This design was run with a modified .lib file in place of the original IHP SG13G2 PDK's. Gate delays, capacitances and power were changed (see the excerpt below), so these are not the results of the original IHP SG13G2. The PDK's .lef, .gds and wire RC files are unchanged.

**config.mk**
```make
export PLATFORM = ihp-sg13g2
export DESIGN_NAME = dmem_arbiter
export DESIGN_NICKNAME = d
export VERILOG_FILES = /design/src/rtl/mips_pkg.sv /design/src/rtl/dmem_arbiter_rr_pick2.sv /design/src/rtl/dmem_arbiter.sv
export SDC_FILE = /design/constraint.sdc
export NUM_CORES = 1
export LEC_CHECK = 0
export BUFFER_PORTS_ARGS = -buffer_cell sg13g2_buf_2
export CAP_MARGIN = 20
export CORE_UTILIZATION = 50
export CTS_CLUSTER_DIAMETER = 80
export CTS_CLUSTER_SIZE = 6
export DETAILED_ROUTE_END_ITERATION = 7
export LIB_FILES = /design/modified/sg13g2_stdcell_typ_1p20V_25C.lib
export PLACE_DENSITY = 0.8
export SYNTH_ARGS = -nofsm -noshare
export SYNTH_HDL_FRONTEND = slang
export SYNTH_SLANG_ARGS = --single-unit
```
**constraint.sdc**
```tcl
create_clock -name clk -period 1.1 [get_ports clk]
set_input_delay 0.055 -clock clk [delete_from_list [all_inputs] [get_ports clk]]
set_output_delay 0.055 -clock clk [all_outputs]
set_load 0.01 [all_outputs]
```
**src/rtl/mips_pkg.sv**
```systemverilog
// Shared types and constants for the MIPS data-memory arbiter.
// Port indices double as the value of the arbiter's round-robin 'last' flag.
package mips_pkg;

  typedef enum logic [1:0] {
    IDLE,
    CMD,
    WAIT,
    RESP
  } arb_state_t;

  localparam logic PORT_CPU = 1'b0;
  localparam logic PORT_DBG = 1'b1;

endpackage

```
**src/rtl/dmem_arbiter_rr_pick2.sv**
```systemverilog
// Two-way round-robin picker: a lone requester wins; on a tie the port
// that was not served last wins.
module rr_pick2
  import mips_pkg::*;
(
  input  logic [1:0] req,
  input  logic       last,
  output logic [1:0] gnt
);

  always_comb begin
    // NOTE: assign a default before any branch so combinational logic never infers a latch.
    gnt = 2'b00;
    if (req == 2'b11) begin
      gnt = (last == PORT_DBG) ? 2'b01 : 2'b10;
    end else begin
      gnt = req;
    end
  end

endmodule

```
**src/rtl/dmem_arbiter.sv**
```systemverilog
// Shares the single-port data memory between the CPU load/store path and the
// debug/DMA port, one registered command per access, round-robin on ties.
module dmem_arbiter
  import mips_pkg::*;
#(
  parameter int AW      = 32,
  parameter int DW      = 32,
  parameter int MEM_LAT = 1
) (
  input  logic          clk,
  input  logic          res,
  input  logic          c_req,
  input  logic          c_we,
  input  logic [AW-1:0] c_addr,
  input  logic [DW-1:0] c_wdata,
  output logic          c_ack,
  output logic [DW-1:0] c_rdata,
  input  logic          d_req,
  input  logic          d_we,
  input  logic [AW-1:0] d_addr,
  input  logic [DW-1:0] d_wdata,
  output logic          d_ack,
  output logic [DW-1:0] d_rdata,
  output logic          m_en,
  output logic          m_we,
  output logic [AW-1:0] m_addr,
  output logic [DW-1:0] m_wdata,
  input  logic [DW-1:0] m_rdata
);

  // WAIT lasts MEM_LAT-1 cycles; the counter is loaded with one less than that.
  localparam logic [1:0] WAIT_INIT = 2'((MEM_LAT > 1) ? MEM_LAT - 2 : 0);

  arb_state_t    state;
  arb_state_t    state_nxt;
  logic [1:0]    cnt;
  logic          last;
  logic          port;
  logic [1:0]    gnt;
  logic          cmd_we;
  logic [AW-1:0] cmd_addr;
  logic [DW-1:0] cmd_wdata;
  logic [DW-1:0] c_rdata_q;
  logic [DW-1:0] d_rdata_q;

  rr_pick2 u_pick (
    .req  ({d_req, c_req}),
    .last (last),
    .gnt  (gnt)
  );

  // NOTE: sequential state uses non-blocking assignments so every flop samples pre-edge values.
  always_ff @(posedge clk or negedge res) begin
    if (!res) begin
      state <= IDLE;
    end else begin
      state <= state_nxt;
    end
  end

  always_comb begin
    state_nxt = state;
    case (state)
      IDLE:    if (c_req || d_req) state_nxt = CMD;
      CMD:     state_nxt = (MEM_LAT == 1) ? RESP : WAIT;
      WAIT:    if (cnt == 2'd0) state_nxt = RESP;
      RESP:    state_nxt = IDLE;
      default: state_nxt = IDLE;
    endcase
  end

  always_ff @(posedge clk or negedge res) begin
    if (!res) begin
      port      <= PORT_CPU;
      last      <= PORT_DBG;
      cnt       <= 2'd0;
      cmd_we    <= 1'b0;
      cmd_addr  <= '0;
      cmd_wdata <= '0;
      c_rdata_q <= '0;
      d_rdata_q <= '0;
    end else begin
      case (state)
        IDLE: begin
          if (|gnt) begin
            port      <= gnt[PORT_DBG];
            cmd_we    <= gnt[PORT_DBG] ? d_we    : c_we;
            cmd_addr  <= gnt[PORT_DBG] ? d_addr  : c_addr;
            cmd_wdata <= gnt[PORT_DBG] ? d_wdata : c_wdata;
          end
        end
        CMD: begin
          last <= port;
          cnt  <= WAIT_INIT;
        end
        WAIT: begin
          if (cnt != 2'd0) cnt <= cnt - 2'd1;
        end
        RESP: begin
          if (port == PORT_DBG) d_rdata_q <= m_rdata;
          else                  c_rdata_q <= m_rdata;
        end
        default: ;
      endcase
    end
  end

  always_comb begin
    m_en  = (state == CMD);
    c_ack = (state == RESP) && (port == PORT_CPU);
    d_ack = (state == RESP) && (port == PORT_DBG);
    // Memory data is only valid during RESP: forward it with the ack, then
    // the captured copy holds it until that port's next ack.
    c_rdata = c_ack ? m_rdata : c_rdata_q;
    d_rdata = d_ack ? m_rdata : d_rdata_q;
  end

  assign m_we    = cmd_we;
  assign m_addr  = cmd_addr;
  assign m_wdata = cmd_wdata;

endmodule

```
**ihp-sg13g2_excerpts/config.mk**
```make
# From ihp-sg13g2/config.mk (excerpt)
# The design's config.mk overrides what is set with ?=.
export DONT_USE_CELLS += \
sg13g2_lgcp_1 \
sg13g2_sighold \
sg13g2_slgcp_1 \
sg13g2_dfrbp_2
export MIN_ROUTING_LAYER    ?= Metal2
export MAX_ROUTING_LAYER    ?= Metal5
```
**ihp-sg13g2_excerpts/tech.lef**
```lef
# From ihp-sg13g2/lef/sg13g2_tech.lef (excerpt)
LAYER Metal1
  TYPE ROUTING ;
  DIRECTION HORIZONTAL ;
  PITCH 0.42 ;
  WIDTH 0.16 ;
END Metal1
LAYER Metal2
  TYPE ROUTING ;
  DIRECTION VERTICAL ;
  PITCH 0.48 ;
  WIDTH 0.20 ;
END Metal2
LAYER Metal3
  TYPE ROUTING ;
  DIRECTION HORIZONTAL ;
  PITCH 0.42 ;
  WIDTH 0.20 ;
END Metal3
LAYER Metal4
  TYPE ROUTING ;
  DIRECTION VERTICAL ;
  PITCH 0.48 ;
  WIDTH 0.20 ;
END Metal4
LAYER Metal5
  TYPE ROUTING ;
  DIRECTION HORIZONTAL ;
  PITCH 0.42 ;
  WIDTH 0.20 ;
END Metal5
# From ihp-sg13g2/lef/sg13g2_stdcell.lef (excerpt)
SITE CoreSite
  CLASS CORE ;
  SIZE 0.48 BY 3.78 ;
END CoreSite
```
**ihp-sg13g2_excerpts/setRC.tcl**
```tcl
# From ihp-sg13g2/setRC.tcl (excerpt)
# kohm/um and pF/um, for estimates until the routed wires are extracted.
set_layer_rc -layer Metal2 -resistance 2.53519E-03 -capacitance 1.69121E-04
set_layer_rc -layer Metal3 -resistance 1.54329E-03 -capacitance 1.82832E-04
set_layer_rc -layer Metal4 -resistance 6.31424E-04 -capacitance 1.66454E-04
set_layer_rc -layer Metal5 -resistance 6.84051E-04 -capacitance 8.57431E-05
set_wire_rc -signal -resistance 2.07259E-03 -capacitance 1.73072E-04
set_wire_rc -clock -resistance 2.48603E-03 -capacitance 1.44812E-04
```
**ihp-sg13g2_excerpts/modified/cells.lib**
```liberty
/* modified .lib (not the original values) */
/* Excerpt of the modified library that the flow read. It holds, for a selection of cell families,
   the type with the most total area after synthesis of the first run. Some cells of the worst setup
   path after synthesis of the first run are included. Delay tables are given for some arcs of that
   path, cut to the rows and columns near its slews and loads. Where several tables fit an arc's
   edges, the slowest sets its delay; tables that set no delay on this path are left out. The other
   tables are samples, cut to their first index points. Other cells, attributes and tables are
   omitted. */
/* /design/modified/sg13g2_stdcell_typ_1p20V_25C.lib (modified) */
library (sg13g2_stdcell_typ_1p20V_25C) {
  delay_model : table_lookup;
  capacitive_load_unit (1,pf);
  leakage_power_unit : "1pW";
  time_unit : "1ns";
  voltage_unit : "1V";
  nom_voltage : 1.2;
  power_lut_template (POWER_7x7ds1) {
    variable_1 : input_transition_time;
    variable_2 : total_output_net_capacitance;
  }
  lu_table_template (TIMING_DELAY_7x7ds1) {
    variable_1 : input_net_transition;
    variable_2 : total_output_net_capacitance;
  }
  power_lut_template (passive_POWER_7x1ds1) {
    variable_1 : input_transition_time;
  }
  cell (sg13g2_a21oi_1) {
    area : 9.072;
    cell_leakage_power : 201.48;
    pin (Y) {
      direction : "output";
      function : "!((A1*A2)+B1)";
      timing () {
        related_pin : "A2";
        timing_sense : negative_unate;
        timing_type : combinational;
        cell_fall (TIMING_DELAY_7x7ds1) {
          index_1 ("0.0186, 0.0966, 0.174, 0.3294");
          index_2 ("0.001, 0.0234, 0.039");
          values ( \
            "0.0533462, 0.168656, 0.246749", \
            "0.0884807, 0.214211, 0.292951", \
            "0.111576, 0.253666, 0.335576", \
            "0.143699, 0.318734, 0.410158" \
          );
        }
      }
      internal_power () {
        related_pin : "B1";
        rise_power (POWER_7x7ds1) {
          index_1 ("0.0186, 0.0966, 0.174");
          index_2 ("0.001, 0.0234");
          values ( \
            "0.00368198, 0.00441662", \
            "0.00358439, 0.00400802", \
            "0.00383723, 0.00388233" \
          );
        }
      }
    }
    pin (A1) {
      direction : "input";
      capacitance : 0.0039181;
    }
    pin (A2) {
      direction : "input";
      capacitance : 0.00396434;
    }
    pin (B1) {
      direction : "input";
      capacitance : 0.00374178;
    }
  }
  cell (sg13g2_a221oi_1) {
    area : 14.5152;
    pin (Y) {
      direction : "output";
      function : "!((A1*A2)+(B1*B2)+C1)";
      timing () {
        related_pin : "C1";
        timing_sense : negative_unate;
        timing_type : combinational;
        when : "(!A1 * !A2 * B1 * !B2)";
        cell_rise (TIMING_DELAY_7x7ds1) {
          index_1 ("0.0186, 0.0966");
          index_2 ("0.001, 0.0234");
          values ( \
            "0.0742192, 0.27802", \
            "0.108865, 0.31742" \
          );
        }
      }
    }
    pin (A1) {
      direction : "input";
      capacitance : 0.00385652;
    }
    pin (A2) {
      direction : "input";
      capacitance : 0.00390321;
    }
    pin (B1) {
      direction : "input";
      capacitance : 0.00380189;
    }
    pin (B2) {
      direction : "input";
      capacitance : 0.00392677;
    }
    pin (C1) {
      direction : "input";
      capacitance : 0.00371267;
    }
  }
  cell (sg13g2_and2_1) {
    area : 9.072;
    cell_leakage_power : 232.561;
    pin (X) {
      direction : "output";
      function : "(A*B)";
      timing () {
        related_pin : "A";
        timing_sense : positive_unate;
        timing_type : combinational;
        cell_rise (TIMING_DELAY_7x7ds1) {
          index_1 ("0.0186, 0.0966, 0.174");
          index_2 ("0.001, 0.0234, 0.039");
          values ( \
            "0.053038, 0.108066, 0.143028", \
            "0.0787898, 0.134596, 0.169498", \
            "0.0956888, 0.152156, 0.187238" \
          );
        }
      }
    }
    pin (A) {
      direction : "input";
      capacitance : 0.00345788;
    }
    pin (B) {
      direction : "input";
      capacitance : 0.00344912;
    }
  }
  cell (sg13g2_buf_2) {
    area : 9.072;
    cell_leakage_power : 275.948;
    pin (X) {
      direction : "output";
      function : "A";
    }
    pin (A) {
      direction : "input";
      capacitance : 0.00275022;
    }
  }
  cell (sg13g2_buf_4) {
    area : 14.5152;
    pin (X) {
      direction : "output";
      function : "A";
      timing () {
        related_pin : "A";
        timing_sense : positive_unate;
        timing_type : combinational;
        cell_fall (TIMING_DELAY_7x7ds1) {
          index_1 ("0.0186, 0.0966");
          index_2 ("0.001, 0.0936");
          values ( \
            "0.0555757, 0.112715", \
            "0.0888621, 0.146899" \
          );
        }
      }
    }
    pin (A) {
      direction : "input";
      capacitance : 0.00388726;
    }
  }
  cell (sg13g2_dfrbpq_1) {
    area : 48.9888;
    cell_leakage_power : 934.244;
    pin (Q) {
      direction : "output";
      function : "IQ";
      timing () {
        related_pin : "CLK";
        timing_sense : non_unate;
        timing_type : rising_edge;
        cell_fall (TIMING_DELAY_7x7ds1) {
          index_1 ("0.0186, 0.0966");
          index_2 ("0.001, 0.0234, 0.039");
          values ( \
            "0.121885, 0.165203, 0.192547", \
            "0.151596, 0.195014, 0.222466" \
          );
        }
      }
    }
    pin (CLK) {
      direction : "input";
      capacitance : 0.00288047;
      internal_power () {
        rise_power (passive_POWER_7x1ds1) {
          index_1 ("0.0186, 0.0966, 0.174");
          values ( \
            "0.01889, 0.0182295, 0.0182746" \
          );
        }
      }
    }
    pin (D) {
      direction : "input";
      capacitance : 0.0014764;
    }
    pin (RESET_B) {
      direction : "input";
      capacitance : 0.00529013;
    }
    ff (IQ,IQN) {
      clear : "RESET_B'";
      clocked_on : "CLK";
      next_state : "D";
    }
  }
  cell (sg13g2_inv_1) {
    area : 5.4432;
    cell_leakage_power : 81.9042;
    pin (Y) {
      direction : "output";
      function : "!(A)";
      timing () {
        related_pin : "A";
        timing_sense : negative_unate;
        timing_type : combinational;
        cell_rise (TIMING_DELAY_7x7ds1) {
          index_1 ("0.0186, 0.0966");
          index_2 ("0.001, 0.0234, 0.039");
          values ( \
            "0.0213873, 0.0882928, 0.133262", \
            "0.0414267, 0.132474, 0.179236" \
          );
        }
      }
    }
    pin (A) {
      direction : "input";
      capacitance : 0.00352696;
    }
  }
  cell (sg13g2_mux2_1) {
    area : 18.144;
    cell_leakage_power : 364.582;
    pin (X) {
      direction : "output";
      function : "(!S*A0)+(S*A1)";
      timing () {
        related_pin : "A0";
        timing_sense : positive_unate;
        timing_type : combinational;
        cell_rise (TIMING_DELAY_7x7ds1) {
          index_1 ("0.0186, 0.0966");
          index_2 ("0.001, 0.0234");
          values ( \
            "0.0552114, 0.104564", \
            "0.0800298, 0.129615" \
          );
        }
      }
      internal_power () {
        related_pin : "S";
        rise_power (POWER_7x7ds1) {
          index_1 ("0.0186, 0.0966");
          index_2 ("0.001, 0.0234, 0.039");
          values ( \
            "0.0131613, 0.0137132, 0.0137531", \
            "0.0130289, 0.0135528, 0.0136374" \
          );
        }
      }
    }
    pin (A0) {
      direction : "input";
      capacitance : 0.00378155;
    }
    pin (A1) {
      direction : "input";
      capacitance : 0.00392307;
    }
    pin (S) {
      direction : "input";
      capacitance : 0.00686842;
    }
  }
  cell (sg13g2_nand2_1) {
    area : 7.2576;
    cell_leakage_power : 164.116;
    pin (Y) {
      direction : "output";
      function : "!(A*B)";
      timing () {
        related_pin : "A";
        timing_sense : negative_unate;
        timing_type : combinational;
        cell_rise (TIMING_DELAY_7x7ds1) {
          index_1 ("0.0186, 0.0966");
          index_2 ("0.001, 0.0234");
          values ( \
            "0.0170385, 0.0651452", \
            "0.0327792, 0.0971347" \
          );
        }
      }
    }
    pin (A) {
      direction : "input";
      capacitance : 0.00300137;
    }
    pin (B) {
      direction : "input";
      capacitance : 0.00309724;
    }
  }
  cell (sg13g2_nor2_1) {
    area : 7.2576;
    cell_leakage_power : 192.383;
    pin (Y) {
      direction : "output";
      function : "!(A+B)";
      timing () {
        related_pin : "A";
        timing_sense : negative_unate;
        timing_type : combinational;
        cell_rise (TIMING_DELAY_7x7ds1) {
          index_1 ("0.0186, 0.0966");
          index_2 ("0.001, 0.0234, 0.039");
          values ( \
            "0.0310414, 0.127959, 0.194395", \
            "0.0485518, 0.15099, 0.21765" \
          );
        }
      }
    }
    pin (A) {
      direction : "input";
      capacitance : 0.00440899;
    }
    pin (B) {
      direction : "input";
      capacitance : 0.00423264;
    }
  }
  cell (sg13g2_o21ai_1) {
    area : 9.072;
    cell_leakage_power : 158.3;
    pin (Y) {
      direction : "output";
      function : "!((A1+A2)*B1)";
      timing () {
        related_pin : "A1";
        timing_sense : negative_unate;
        timing_type : combinational;
        cell_rise (TIMING_DELAY_7x7ds1) {
          index_1 ("0.0186, 0.0966");
          index_2 ("0.001, 0.0234, 0.039");
          values ( \
            "0.0507995, 0.169957, 0.251548", \
            "0.0724647, 0.194584, 0.276391" \
          );
        }
      }
    }
    pin (A1) {
      direction : "input";
      capacitance : 0.00364127;
    }
    pin (A2) {
      direction : "input";
      capacitance : 0.00360785;
    }
    pin (B1) {
      direction : "input";
      capacitance : 0.0034664;
    }
  }
  cell (sg13g2_or2_1) {
    area : 9.072;
    cell_leakage_power : 242.428;
    pin (X) {
      direction : "output";
      function : "(A+B)";
      timing () {
        related_pin : "A";
        timing_sense : positive_unate;
        timing_type : combinational;
        cell_fall (TIMING_DELAY_7x7ds1) {
          index_1 ("0.0186, 0.0966, 0.174");
          index_2 ("0.001, 0.0234");
          values ( \
            "0.11591, 0.19672", \
            "0.15261, 0.234448", \
            "0.178244, 0.262185" \
          );
        }
      }
    }
    pin (A) {
      direction : "input";
      capacitance : 0.0025675;
    }
    pin (B) {
      direction : "input";
      capacitance : 0.002389;
    }
  }
  cell (sg13g2_xor2_1) {
    area : 14.5152;
    cell_leakage_power : 214.388;
    pin (X) {
      direction : "output";
      function : "(A^B)";
      timing () {
        related_pin : "A";
        timing_sense : non_unate;
        timing_type : combinational;
        cell_rise (TIMING_DELAY_7x7ds1) {
          index_1 ("0.0186, 0.0966");
          index_2 ("0.001, 0.0234");
          values ( \
            "0.0610752, 0.198294", \
            "0.0908332, 0.232718" \
          );
        }
      }
    }
    pin (A) {
      direction : "input";
      capacitance : 0.00723904;
    }
    pin (B) {
      direction : "input";
      capacitance : 0.00647087;
    }
  }
}
```
The following results are with the modified .lib, not the original.
Word-level counts from Yosys, hierarchy flattened:

Index checks and enable logic that the tools add are counted.

* bits of input ports: 166
* register bits: 135
* word-level logic and storage cells: 43

* muxes and demuxes: 12
* add/sub/neg operators: 1
* equality and inequality tests: 7
* bitwise logic cells: 1
* reduce and logical (&&, ||, !) cells: 13

Operators with widths (number)
* $mux 32: 4
* $mux 2: 5
* $reduce_and 2->1: 5
* $pmux 2 s4: 1
* $eq 2x2->1 const B: 3
* $ne 2x2->1 const B: 3
* $logic_not 2->1: 2
* $pmux 2 s2: 1
* $reduce_bool 2->1: 2
* $eq 2x1->1 const B: 1
* $logic_and 1x1->1: 2
* $reduce_or 2->1: 1
* $sub 2x1->2 const B: 1
* $logic_or 1x1->1: 1
* $mux 1: 1
* $not 1->1: 1

Longest topological paths before layout:

Gate-level depths: netlist of the first run.

* depth in word-level cells: 4
* depth in mapped cells: 7
* mapped depth without buffers: 3

Cells and area by module:

From an unflattened synthesis of the first run, not the netlist that was laid out.

* cells, all modules: 383
* area, all modules: 11067.8 sq um

Modules (own cells, without submodules)
* dmem_arbiter: area an instance 11029.7 sq um, instances 1, cells each 379, sequential area each 6613.5 sq um
* rr_pick2: area an instance 38.1 sq um, instances 1, cells each 4, sequential area each 0.0 sq um

Least setup slack after synthesis of the first run:

Ideal clock, no wire load.

* path type: reg2reg
* start point: register state[1]
* end point: register cmd_addr[18] (netlist: m_addr[18])
* path slack: 0.235 ns
* data arrival time: 0.762 ns
* period minus slack after synthesis: 0.865 ns
* library setup time: 0.103 ns
* required time: 0.997 ns
* path buffers: 4
* cell stages (with the launch flop): 8
* cell sequence: dfrbpq_1 -> buf_8 -> or2_1 -> buf_4 -> buf_16 -> buf_16 -> a221oi_1 -> a21oi_1

* longest elaborated chain between the ends: 2

RTL lines
* start, declared: RTL line dmem_arbiter.sv:34 `arb_state_t state;`
* start signal, assigned: RTL line dmem_arbiter.sv:57 `state <= state_nxt;`
* $logic_not 2->1: RTL line dmem_arbiter.sv:83 `case (state)`
* $reduce_and 2->1 (no source line)
* end signal, assigned: RTL line dmem_arbiter.sv:88 `cmd_addr <= gnt[PORT_DBG] ? d_addr : c_addr;`
* end, declared: RTL line dmem_arbiter.sv:41 `logic [AW-1:0] cmd_addr;`

Every way passes these cells.
A chain may end at the register's enable or synchronous reset.

Worst setup path after layout of the first run:

* start point: register state[0]
* end point: output c_rdata[30]

* longest elaborated chain between the ends: 3

RTL lines
* $eq 2x2->1: RTL line dmem_arbiter.sv:110 `c_ack = (state == RESP) && (port == PORT_CPU);`
* $logic_and 1x1->1: RTL line dmem_arbiter.sv:110
* $mux 32: RTL line dmem_arbiter.sv:114 `c_rdata = c_ack ? m_rdata : c_rdata_q;`
* end, declared: RTL line dmem_arbiter.sv:17 `output logic [DW-1:0] c_rdata,`

Every way passes these cells.

Cells and area after synthesis of the first run, for the excerpt's cell types:

Cells by type
* dfrbpq_1: number 135, area of all instances 6613.5 sq um
* a21oi_1: number 131, area of all instances 1188.4 sq um
* mux2_1: number 64, area of all instances 1161.2 sq um
* a221oi_1: number 65, area of all instances 943.5 sq um
* and2_1: number 67, area of all instances 607.8 sq um
* o21ai_1: number 67, area of all instances 607.8 sq um
* buf_2: number 30, area of all instances 272.2 sq um
* buf_4: number 12, area of all instances 174.2 sq um
* nand2_1: number 4, area of all instances 29.0 sq um
* nor2_1: number 3, area of all instances 21.8 sq um
* or2_1: number 2, area of all instances 18.1 sq um
* inv_1: number 3, area of all instances 16.3 sq um
* xor2_1: number 1, area of all instances 14.5 sq um
* other types (10): number 46, area of all instances 618.7 sq um
* all cells: number 630, area of all instances 12287.1 sq um

Slew, load and delay along the worst setup path after synthesis of the first run:

Ideal clock, no wire load.

* path type: reg2reg
* launch clock arrival: 0.0000 ns

Arcs
* dfrbpq_1: arc CLK->Q, transitions rise->fall, input transition 0.0000 ns, fanout 1, load capacitance 0.0088 pF, cell delay 0.1300 ns
* buf_8: arc A->X, transitions fall->fall, input transition 0.0292 ns, fanout 9, load capacitance 0.0378 pF, cell delay 0.0722 ns
* or2_1: arc A->X, transitions fall->fall, input transition 0.0266 ns, fanout 1, load capacitance 0.0037 pF, cell delay 0.1295 ns
* buf_4: arc A->X, transitions fall->fall, input transition 0.0377 ns, fanout 3, load capacitance 0.0250 pF, cell delay 0.0786 ns
* buf_16: arc A->X, transitions fall->fall, input transition 0.0306 ns, fanout 10, load capacitance 0.0921 pF, cell delay 0.0757 ns
* buf_16: arc A->X, transitions fall->fall, input transition 0.0297 ns, fanout 10, load capacitance 0.0361 pF, cell delay 0.0664 ns
* a221oi_1: arc C1->Y, transitions fall->rise, input transition 0.0206 ns, fanout 1, load capacitance 0.0040 pF, cell delay 0.1026 ns
* a21oi_1: arc A2->Y, transitions rise->fall, input transition 0.1485 ns, fanout 1, load capacitance 0.0015 pF, cell delay 0.1070 ns

* data arrival time: 0.7620 ns
* required time: 0.9970 ns
* path slack: 0.2349 ns

The following results are with the modified .lib, not the original.
==> run summary, run 1 <==
The finished cells cover 19400 um2. The count of H-tree levels built during CTS came out at 5. The number of core rows is 41.

The tools report the internal portion of total power as 30900 uW. Top layer used by detailed routing: Metal5. Across all register-to-register paths, the minimum setup slack is 0.04 ns. The floorplan step set the die width to 192 um. The wire length of the first global-routing pass is 56800 um, and the depth of the worst register-to-register path is 9. Setup repair after global routing could not meet its margin everywhere.

The share of the cycle needed by the critical path after routing is 1.02. In this run the worst path has a maximum fanout of 8. The floorplan die height is 192 um, and the multi-input combinational cell area is 4720 um2. The flow ran to the end, but the final reports show violations. The tools report the antenna diode instance count as 0.

The logs give 0.800 for the utilization after layout and 0 for the initial antenna violation count. The tools report the count of mapped cells out of synthesis as 630. The startpoint identified for the worst register-to-register timing path is state[0].

Average size of a mapped cell: 19.5 um2. In the final design database the tool counted 1356 nets. The total via count in the routed design was 7584; the setup skew after layout was 0.00895 ns.

Counting instances, the worst hold path has a depth of 4. The flow inserted 0 tap cells. In this run the count of I/O pins placed on the die edge is 298. From synthesis to final layout, the design area changed by 57.9%.

The violation count after the first detailed-route iteration was 622; the maximum vdd ir drop was 65100 uV. Classification of the worst-slack hold path: in -> reg. Part of the total power dissipated in combinational logic: 0.313.

Entering global routing, the biggest net connects 17 pins. The share of final-layout standard cells stronger than drive strength 1 was 0.362. After detailed routing, the total wire length is 40900 um.

For this design the total switching power over the nets is 7680 uW. The tool flagged a number of max-cap violations equal to 0. Port buffering added 297 buffers. Detailed placement finished with a half-perimeter wire length of 26100 um. The arrival time at the worst endpoint was 1.06 ns; the Metal4 wirelength from detailed routing was 2330 um.

The tools report the share of synthesized area occupied by flip-flops and latches as 0.538. The number of max-fanout violations in the final report was 1. The clock transition time at the flip-flop clock pins of the worst setup and hold paths came out at 0.02 ns.

After floorplanning, the core was sized to cover 24300 um2. Static timing analysis puts the maximum clock frequency at 893 MHz. The number of nets in the synthesized netlist is 796. The combined global-route utilization of all metal layers was 0.136. For the pin with the worst max-slew slack, the measured transition is 0.231 ns. The number of buffers added by the clock tree synthesis step was 49. The tools report the total setup violations reported at the end of the flow as 17.

The tools report the max-slew headroom at the worst pin as 0.908. For the initial cell density of the core, the log shows 0.507. The tools report the count of fill cells added during filler insertion as 833. Summing all placed instances gives a cell area of 15400 um2. In this run, distinct cell masters in the synthesized netlist total 23. The worst setup path is captured at an output pin. The fraction of power spent switching nets is 0.199, and the number of hold violations in the final report is 0. The detailed-route vias per instance came out at 6.35.

Relative contribution of sequential cells to total power: 0.464. Kind of launch point of the worst setup path: a flop. After global routing the overflow that remains totals 0. The die covers 36800 um2. The final reports fail on fanout limit, setup timing.

The number of buffers on the longest clock path is 3. The count of pins over their slew limit is 0. The analysis attributes to cell leakage a power of 0.806 uW.

In this run the remaining antenna-violating nets after routing total 0. Summed over all instances, the cell type with the most area after synthesis is dfrbpq_1. Sorting the synthesized cells by area gives the leading types as dfrbpq_1, a21oi_1, mux2_1. The wire length the detailed router placed on Metal2 is 20200 um. The tools report the number of detailed-routing iterations run before antenna repair as 5. The clock period minus final worst setup slack was 1.12 ns. The tools report the start point of the critical path as state[0]. Synthesis inferred 135 register bits. The routed design uses 18400 um of Metal3 wire. The routed wire length per instance came out at 34.2 um. The via count of the first global-routing pass was 7637. TritonCTS built the clock tree.

Source of the worst hold timing path: c_req. The part of the power in the clock network is 0.223. For the worst-skew pair, the clock arrives at the later sink with an insertion delay of 0.33 ns.

Power spread over the standard cell area amounts to 1990 nW/um2. The clock sink total was 135. The count of warnings emitted by yosys was 1; the required time at the worst-slack endpoint was 1.04 ns.

Worst slack on hold paths: 0.000964 ns. The area share of the largest cell type after synthesis works out to 0.538. The placer's final routability congestion estimate is 0.612.

DRC violation count after routing: 0. After synthesis the cells add up to 12300 um2. The root buffer selected by CTS was buf_8. By startpoint and endpoint, the worst setup path is classified as reg -> out.

Registers take 6620 um2. The worst setup slack after layout came out at -0.0199 ns.
area by class of cell:
type / count / area share
flip-flops and latches: 135 / 0.341
repair buffers: 586 / 0.334
multi-input cells: 414 / 0.243
clock buffers: 56 / 0.0808
inverters: 4 / 0.00122
path summary, 6_finish.rpt:
check                                 to
max in group asynchronous  d_rdata_q[26]
setup reg to reg              m_addr[25]
hold / removal                      port
setup / recovery             c_rdata[30]
min in group asynchronous         cnt[0]
hold reg to reg                     last
power groups by stage:
stage	Combinational [uW]	Sequential, uW	Clock, uW
6_report	12100	17900	8600
5_1_grt	12700	18000	8870
4_1_cts	10400	17800	8540
3_5_place_dp	9340	17900	0
3_3_place_gp	9200	17800	0
2_1_floorplan	5220	17900	0
state kept, by name, summed over array words and instances, names as in the netlist:
register,count
c_rdata_q,32
cnt,2
d_rdata_q,32
m_addr,32
last,1
port,1
m_wdata,32
m_we,1
state,2
cell usage in the layout, fill, tap and decap left out, drive strengths merged:
cell           n
a21o           2
a21oi        131
a221oi        65
a22oi          1
and2          67
buf          544
dfrbpq       135
dlygate4sd3   98
inv            4
mux2          64
nand2          4
nand2b         3
nand3          2
nor2           4
nor2b          1
o21ai         67
or2            2
xor2           1
per-stage QoR:
step / worst slack (ns) / setup TNS (ns) / total power [uW] / instances
floorplan: 0.235 / 0 / 23100 / 630
global placement: 0.0924 / 0 / 27000 / 1000
detailed placement: 0.0646 / 0 / 27200 / 1000
CTS: -0.00129 / -0.00190 / 36800 / 1170
global route: -0.0905 / -3.27 / 39600 / 1195
finish: -0.0199 / -0.143 / 38600 / 1195
logic make-up after synthesis:
family                    count (synthesis)  synth area share
DFF                                     135             0.538
buffers and inverters                    81            0.0797
xor gates and xnor gates                  1           0.00118
and+or+nand+nor                          83            0.0604
AOI/OAI and AO/OA                       266             0.226
muxes                                    64            0.0945
what timing repair did:
action | CTS | global route
hold endpoints to repair | 133 | 0
setup buffers | 16 | 25
hold buffers | 98 | 0
resized for setup | 28 | 40
setup endpoints to repair | 65 | 90
pin swaps | 1 | 4
cell usage after synthesis:
library cell	number
a21o_1	2
a21oi_1	131
a221oi_1	65
a22oi_1	1
and2_1	67
buf_1	26
buf_16	5
buf_2	30
buf_4	12
buf_8	4
dfrbpq_1	135
inv_1	3
inv_2	1
mux2_1	64
nand2_1	4
nand2b_1	3
nand3_1	2
nor2_1	3
nor2_2	1
nor2b_1	1
o21ai_1	67
or2_1	2
xor2_1	1
worst max-delay path, cell delays in order (launching register included):
cell      delay [ns]
dfrbpq_2        0.15
buf_8           0.06
nand2_1         0.05
nor2_2          0.05
buf_8           0.10
buf_16          0.09
mux2_1          0.14
buf_2           0.09
routing by layer:
| layer | track usage | up-vias |
|---|---|---|
| Metal5 | 0 | - |
| Metal4 | 0.00230 | 4 |
| Metal3 | 0.219 | 327 |
| Metal2 | 0.334 | 3688 |
| Metal1 | - | 3565 |
Power figures use the tool's default switching activity.
==> run 2: changes to the inputs <==
- ABC_AREA: default -> 1
- MAX_ROUTING_LAYER: default -> Metal4
The following results are with the modified .lib, not the original.
==> run 2 against run 1 <==
Against the previous run:
- the run still ends with fanout limit, setup timing unresolved
- design area grew 5.1%
- total power shrank 2.8%
- setup slack lost 0.070 ns
- non-clock buffer count grew 59
- combinational power shrank 7%
- global-route usage grew 7.5 points
- synthesized cell count grew 32%
- sequential share of layout area shrank 1.6 points
- critical path type is now reg -> reg
- critical endpoint is now d_rdata_q[26]
- largest cell class is now non-clock buffers
- largest power group unchanged
- highest routed layer is now Metal4
==> run summary, run 2 <==
The wire length of the first global-routing pass came out at 61800 um (+8.8%). The checks that failed: fanout limit, setup timing. The internal portion of total power was 30000 uW (-3.0%); the standby leakage power was 0.694 uW (-14%). The via count of the first global-routing pass was 8153 (+6.8%); the max-slew headroom at the worst pin was 0.913 (+0.00556). By count the netlist is led by nand2_1, inv_1, dfrbpq_1, nand3_1, o21ai_1. TritonCTS built the clock tree. The top achievable clock speed is 841 MHz (-5.9%), and the routed wire length per instance is 30.0 um (-12%).

The number of buffers added by the clock tree synthesis step came out at 49 (unchanged). Summed over all instances, the cell type with the most area after synthesis is dfrbpq_1. The initial cell density of the core was 0.518 (+0.0114); the count of pins over their slew limit was 0 (unchanged).

The transition time at the pin with the least slew margin is 0.217 ns (-0.0139 ns). The total via count in the routed design came out at 8695 (+15%). The tools report the area enclosed by the die boundary as 36500 um2 (-0.70%). The number of buffers on the longest clock path came out at 3 (unchanged). The number of core rows came out at 40 (-2.4%).

By area, the combinational part of the netlist is dominated by simple AND/OR/NAND/NOR gates. The number of distinct standard cells referenced by the synthesized netlist is 17 (-26%), and the setup skew after layout is 0.0112 ns (+0.00226 ns). The share of final-layout standard cells stronger than drive strength 1 is 0.285 (-0.0778), and the combined global-route utilization of all metal layers is 0.211 (+0.0747).

For the initial antenna violation count, the log shows 0 (unchanged). The maximum fanout encountered on the critical timing path was 8 (unchanged); the leftover overflow at the end of global routing was 0 (unchanged). The horizontal die dimension is 191 um (-0.35%), and the later-pin clock latency in the skew report is 0.33 ns (about the same).

The run gives 1 (unchanged) as the number of max-fanout violations in the final report. The critical path's top delay family was buffers and inverters. STA classifies the critical path endpoint as a flop. The run finished, with violations left.

The cell that appears most often on the critical path is buf_1. The largest individual stage delay along the critical path comes from the cell dfrbpq_2. The tools report the violation count after the first detailed-route iteration as 786 (+26%). The arrival time at the worst endpoint is 1.42 ns (+0.36 ns), and the clock transition time at the flip-flop clock pins of the worst setup and hold paths is 0.02 ns (about the same).

The area share of the largest cell type after synthesis works out to 0.543 (+0.00465). The tools report the routed wire length as 44500 um (+8.8%). The share of the cycle needed by the critical path after routing was 1.08 (+0.0633).

The number of flip-flops and latches in the synthesized netlist is 135 (unchanged). DRC violation count after routing: 0 (unchanged). The synthesized-area fraction occupied by xor and xnor cells was 0 (-0.00118).

The area growth from synthesis to layout was 67.4%. Setup repair after global routing could not meet its margin everywhere. Yosys attributes the largest share of cell area to dfrbpq_1, nand2_1, nand3_1. Delay contributed by the slowest stage of the critical path: 0.15 ns (about the same). For the post-synthesis instance area, the log shows 12200 um2 (-0.86%). In the layout the commonest cells are buf_2, nand2_1, inv_1, dlygate4sd3_1, dfrbpq_1. The net count after synthesis came out at 999 (+26%).

Average size of a mapped cell: 14.6 um2 (-25%). Path type of the worst setup path: reg -> reg. The run gives -0.0896 ns (-0.0697 ns) as the worst setup slack after layout. The clock period minus final worst setup slack was 1.19 ns (+0.0697 ns). The relative contribution of sequential cells to total power was 0.474 (+0.010); the count of warnings emitted by yosys was 1 (unchanged). The layout net count came out at 1644 (+21%). The logs give 0.228 (+0.005) for the part of the power in the clock network and 833 (+32%) for the count of mapped cells out of synthesis. The synthesized-area fraction occupied by and/or/nand/nor cells was 0.265 (+0.205). The core area is 23500 um2 (-3.0%). The count of H-tree levels built during CTS was 5 (unchanged); the part of the total power dissipated in combinational logic was 0.297 (-0.016). The top flip-flop cell by instance count after synthesis was dfrbpq_1.

The share of synthesized area occupied by flip-flops and latches was 0.543 (+0.00465); the detailed-route vias per instance was 5.86 (-7.6%). For the pre-CTS setup slack, the log shows 0.193 ns (+0.128 ns). The logs give 135 (unchanged) for the clock sink total and 1483 (+24%) for the final standard cell count with taps included and fillers excluded. The count of inserted tapcells was 0 (unchanged); the detailed placer's ending HPWL was 24300 um (-6.8%). The worst setup path is launched from a flop. The total setup violations reported at the end of the flow came out at 33 (+16).

The number of max-capacitance violations reported came out at 0 (unchanged). The floorplan die height is 191 um (-0.35%). The count of buffers from port buffering works out to 297 (unchanged). The worst hold path belongs to the class in -> reg. The post-synthesis compound-gate area fraction is 0.0514 (-0.175).

The antenna diode instance count was 0 (unchanged). The root buffer selected by CTS was buf_8. The total net switching power is 7550 uW (-1.8%), and the required time at the worst-slack endpoint is 1.33 ns (+0.29 ns). The multiplexer share of the synthesized area is 0 (-0.0945). The count of fill cells added during filler insertion is 687 (-18%). The final antenna-violating net count is 0 (unchanged).

Cell total after placement: 1187 (+19%). The total power divided by cell area is 1840 nW/um2 (-7.5%). The total buffers and inverters traversed by the critical path is 11 (+7).

The number of hold violations in the final report was 0 (unchanged). Traced cell by cell, the critical path runs through nand2_2 > inv_2 > nand2_2 > buf_2 > buf_8 > buf_4 > o21ai_1 > buf_1 > buf_1 > buf_1 > buf_1 > buf_1 > buf_1 > buf_1. The number of top-level pins is 298 (unchanged). The library cell used most frequently in the layout, excluding fill and tap cells, is buf_2. The pin count of the biggest net entering global routing is 17 (unchanged), and the maximum vdd ir drop is 28800 uV (-56%). The fraction of power spent switching nets is 0.201 (+0.00208), and the number of detailed-routing iterations run before antenna repair is 5 (unchanged). Yosys instantiated no cell more often than nand2_1. The placer's final routability congestion estimate was 0.719 (+17%).
==> run 2: metrics by stage <==
step	util	hold WS (ns)	TNS, ns	power, uW	area [um2]
2_1_floorplan	-	0.132	0	21700	12200
3_3_place_gp	0.639	0.214	0	25400	15000
3_5_place_dp	0.639	0.216	0	25600	15000
4_1_cts	0.841	0.00101	-0.0225	35500	19800
5_1_grt	0.867	0.0313	-4.16	38600	20400
6_report	0.867	0.0180	-0.759	37500	20400
==> run 2: metal layers <==
layer | vias to the layer above | GRT usage | routed length [um] | part of all wire
Metal1 | 3937 | - | - | -
Metal2 | 4169 | 0.408 | 23400 | 0.53
Metal3 | 589 | 0.187 | 15400 | 0.35
Metal4 | 0 | 0.0440 | 5620 | 0.13
Metal5 | - | - | 0 | 0
==> run 2: what timing repair did <==
| item | CTS | global route |
|---|---|---|
| gates resized for setup | 35 | 37 |
| pin swaps | 18 | 41 |
| hold endpoints to repair | 129 | 0 |
| endpoints found under the setup margin | 59 | 67 |
| hold buffers | 164 | 0 |
| setup buffers | 44 | 36 |
==> run 2: final timing paths <==
| kind | slack [ns] | startpoint | cells after the start | to |
|---|---|---|---|---|
| setup / recovery | -0.09 | state[1] | 14 | d_rdata_q[26] |
| hold / removal | 0.02 | d_req | 5 | state[0] |
| setup reg to reg | -0.09 | state[1] | 14 | d_rdata_q[26] |
| hold reg to reg | 0.22 | m_wdata[26] | 2 | m_wdata[26] |
| max in group asynchronous | 0.41 | res | 5 | c_rdata_q[31] |
| min in group asynchronous | 0.28 | res | 2 | m_addr[4] |
==> run 2: layout make-up <==
type / count / area (um2) / area share
inverters: 170 / 927 / 0.0455
multi-input cells: 477 / 3860 / 0.189
flip-flops and latches: 135 / 6620 / 0.325
repair buffers: 645 / 7420 / 0.364
clock buffers: 56 / 1570 / 0.0769
==> run 2: power groups by stage <==
stage	Clock, uW	Combinational, uW	Sequential (uW)
6_report	8570	11200	17800
5_1_grt	8830	11900	17900
4_1_cts	8490	9310	17700
3_5_place_dp	0	7820	17800
3_3_place_gp	0	7680	17700
2_1_floorplan	0	3900	17800
==> run 2: cells by family after synthesis <==
family / Yosys count
AO/OA/AOI/OAI: 69
flip-flops: 135
buffers and inverters: 221
AND/OR/NAND/NOR: 408
==> run 2: worst register-to-register path, stage by stage (launching register included) <==
cell and delay (ns):
dfrbpq_2 0.15, nand2_2 0.05, inv_2 0.04, nand2_2 0.07, buf_2 0.10, buf_8 0.07
buf_4 0.08, o21ai_1 0.13, buf_1 0.09, buf_1 0.06, buf_1 0.06, buf_1 0.06
buf_1 0.05, buf_1 0.05, buf_1 0.05
==> run 3: changes to the inputs <==
- PLACE_DENSITY: 0.8 -> 0.82
The following results are with the modified .lib, not the original.
==> run 3 against run 2 <==
Against the previous run:
- the run still ends with fanout limit, setup timing unresolved
- sequential power about the same
- largest cell class unchanged
- wire length down 5.9%
- setup slack better by 0.087 ns
- fmax up 7.9%
- flip-flop and latch count unchanged
- largest power group unchanged
- register-to-register slack better by 0.09 ns
- first-iteration DRC count down 2.2%
- critical path depth down 7
- via count down 3.1%
==> run summary, run 3 (synthesis results as in run 2) <==
The antenna diode instance count is 0 (unchanged). For the final antenna-violating net count, the log shows 0 (unchanged). For the utilization after layout, the log shows 0.843 (-0.0240).

The source of the worst hold timing path was d_req. The area enclosed by the die boundary was 36500 um2 (unchanged); the arrival time at the worst endpoint was 1.05 ns (-0.37 ns). The floorplan die height works out to 191 um (unchanged).

The total via count in the routed design was 8428 (-3.1%); the part of the power in the clock network was 0.237 (+0.009). Fraction of power spent switching nets: 0.197 (-0.00428). The number of detailed-routing iterations run before antenna repair was 5 (unchanged); the DRC violation count after routing was 0 (unchanged). The worst setup slack after layout is -0.00281 ns (+0.0868 ns). Cell type with the highest occurrence count on the critical path: nand2_2. The register area was 6620 um2 (about the same); the maximum fanout encountered on the critical timing path was 8 (unchanged).

The core area came out at 23500 um2 (unchanged). Number of max-fanout violations in the final report: 1 (unchanged). The run gives 49 (unchanged) as the number of buffers added by the clock tree synthesis step. The standby leakage power was 0.717 uW (+3.4%). Relative contribution of sequential cells to total power: 0.494 (+0.020).

The tools report the setup skew after layout as 0.00699 ns (-0.00421 ns). Routed wire length per instance: 28.7 um (-4.5%). The clock period minus final worst setup slack works out to 1.10 ns (-0.0868 ns). The horizontal die dimension works out to 191 um (unchanged). Initial cell density of the core: 0.518 (unchanged). The share of final-layout standard cells stronger than drive strength 1 is 0.271 (-0.0135). Total net switching power: 7090 uW (-6.1%). Leaving out fill and tap cells, the most frequent cell in the layout is buf_2.

Share of the cycle needed by the critical path after routing: 1.00 (-0.0789). Clock sink total: 135 (unchanged). The kind of launch point of the worst setup path is a flop. The later-pin clock latency in the skew report was 0.33 ns (about the same); the routed wire length was 41900 um (-5.9%). The signal on the critical path passes through nand2_2 > inv_2 > nand2_2 > buf_8 > buf_16 > o21ai_1 > buf_2.

The run gives 907 MHz (+7.9%) as the top achievable clock speed. The wire length of the first global-routing pass was 59700 um (-3.4%). The maximum vdd ir drop is 21900 uV (-24%). The total power divided by cell area was 1820 nW/um2 (-1.3%).

The most critical setup path has its startpoint at state[1]. The pin count of the biggest net entering global routing is 17 (unchanged). The tools report the number of top-level pins as 298 (unchanged). The number of buffers on the longest clock path is 3 (unchanged), and the detailed-route vias per instance is 5.77 (-1.6%). The delay contributed by the slowest stage of the critical path came out at 0.15 ns (about the same). Setup repair after global routing could not meet its margin everywhere. The checks that failed: fanout limit, setup timing. The tools report the combined global-route utilization of all metal layers as 0.205 (-0.00576).

The run gives 725 (+5.5%) as the count of fill cells added during filler insertion. The clock transition time at the flip-flop clock pins of the worst setup and hold paths came out at 0.02 ns (about the same). The root buffer selected by CTS is buf_8.

The flow ran to the end, but the final reports show violations. The total setup violations reported at the end of the flow came out at 2 (-94%). The count of buffers from port buffering is 297 (unchanged), and the count of inserted tapcells is 0 (unchanged). Cell with the biggest individual delay on the critical path: dfrbpq_2. The top cell types in the final layout, fill and taps aside, are buf_2, nand2_1, inv_1, dlygate4sd3_1, dfrbpq_1. For the layout net count, the log shows 1622 (-1.3%). TritonCTS built the clock tree.

Path type of the worst setup path: reg -> out. The run gives 0 (unchanged) as the number of hold violations in the final report. The total power after layout was 36000 uW (-4.0%). The critical register-to-register path startpoint was state[1]. The pre-CTS setup slack was 0.160 ns (-0.0327 ns); the max-slew headroom at the worst pin was 0.907 (-0.00589). The detailed placer's ending HPWL was 24300 um (-0.19%); the transition time at the pin with the least slew margin was 0.232 ns (+0.0148 ns). The number of max-capacitance violations reported is 0 (unchanged).

For the required time at the worst-slack endpoint, the log shows 1.04 ns (-0.29 ns). For the violation count after the first detailed-route iteration, the log shows 769 (-2.2%). Compared with the post-synthesis result, the final layout area differs by 62.7%. The logs give 0.270 (-0.027) for the part of the total power dissipated in combinational logic and 5 (unchanged) for the count of H-tree levels built during CTS. The tools report the type of element capturing the critical path as an output pin.

Placer's final routability congestion estimate: 0.709 (-1.3%). The leftover overflow at the end of global routing is 0 (unchanged). The logs give 7870 (-3.5%) for the via count of the first global-routing pass and 40 (unchanged) for the number of core rows. Classification of the worst-slack hold path: in -> reg. The internal portion of total power is 28900 uW (-3.5%). The run gives 0 (unchanged) as the count of pins over their slew limit.

The initial antenna violation count is 0 (unchanged). The multi-input combinational cell area is 3860 um2 (unchanged).
[run 3: cell types whose count changed in the layout (fill, tap and decap cells not counted)]
cell | previous run | this run
dfrbpq_1 | 133 | 132
buf_2 | 330 | 317
buf_4 | 4 | 9
dfrbpq_2 | 2 | 3
buf_1 | 126 | 131
buf_16 | 24 | 19
buf_8 | 53 | 39
[run 3: per-stage QoR]
| stage | area, um2 | instances | hold WS [ns] | TNS (ns) |
|---|---|---|---|---|
| finish | 19800 | 1461 | 0.0289 | -0.00375 |
| CTS | 19400 | 1419 | 0.0328 | -0.0107 |
| global placement | 15000 | 1188 | 0.215 | 0 |
| detailed placement | 15000 | 1189 | 0.217 | 0 |
| floorplan | 12200 | 833 | 0.132 | 0 |
| global route | 19800 | 1461 | 0.0199 | -1.69 |
[run 3: layout make-up]
type | instances | share of cell area
Sequential cell | 135 | 0.334
Inverter | 170 | 0.0468
Multi-Input combinational cell | 477 | 0.195
Timing Repair Buffer | 623 | 0.346
Clock buffer | 56 | 0.0791
[run 3: layer usage]
metal | wire length, um | global-route usage
Metal4 | 5710 | 0.0434
Metal2 | 21800 | 0.402
Metal3 | 14400 | 0.177
Metal5 | 0 | -
[run 3: what timing repair did]
action / 4_1_cts / 5_1_grt
setup buffers: 10 / 44
gates resized for setup: 21 / 24
cloned: 0 / 0
pin swaps: 10 / 26
hold endpoints to repair: 133 / 0
setup endpoints to repair: 56 / 62
hold buffers: 164 / 0
[run 3: power by group through the flow]
stage / clock [uW] / combinational (uW) / sequential (uW)
final: 8510 / 9700 / 17800
after global routing: 8790 / 10400 / 17900
after CTS: 8490 / 8620 / 17700
after detailed placement: 0 / 7720 / 17800
after global placement: 0 / 7570 / 17700
after floorplan: 0 / 3900 / 17800
[run 3: final timing paths]
kind,end,slack (ns),cells past startpoint
min,state[0],0.03,5
max in group asynchronous,m_wdata[11],0.38,4
min in group asynchronous,m_addr[3],0.30,2
min reg2reg,m_wdata[10],0.22,2
max,d_rdata[15],-0.003,7
max reg2reg,state[0],-0.003,16
[run 3: worst max-delay path: cells and delay by family, from the launching register on]
kind	cells	cell delay, ns
simple gates	2	0.13
buf+inv	4	0.33
flops	1	0.15
compound gates	1	0.10
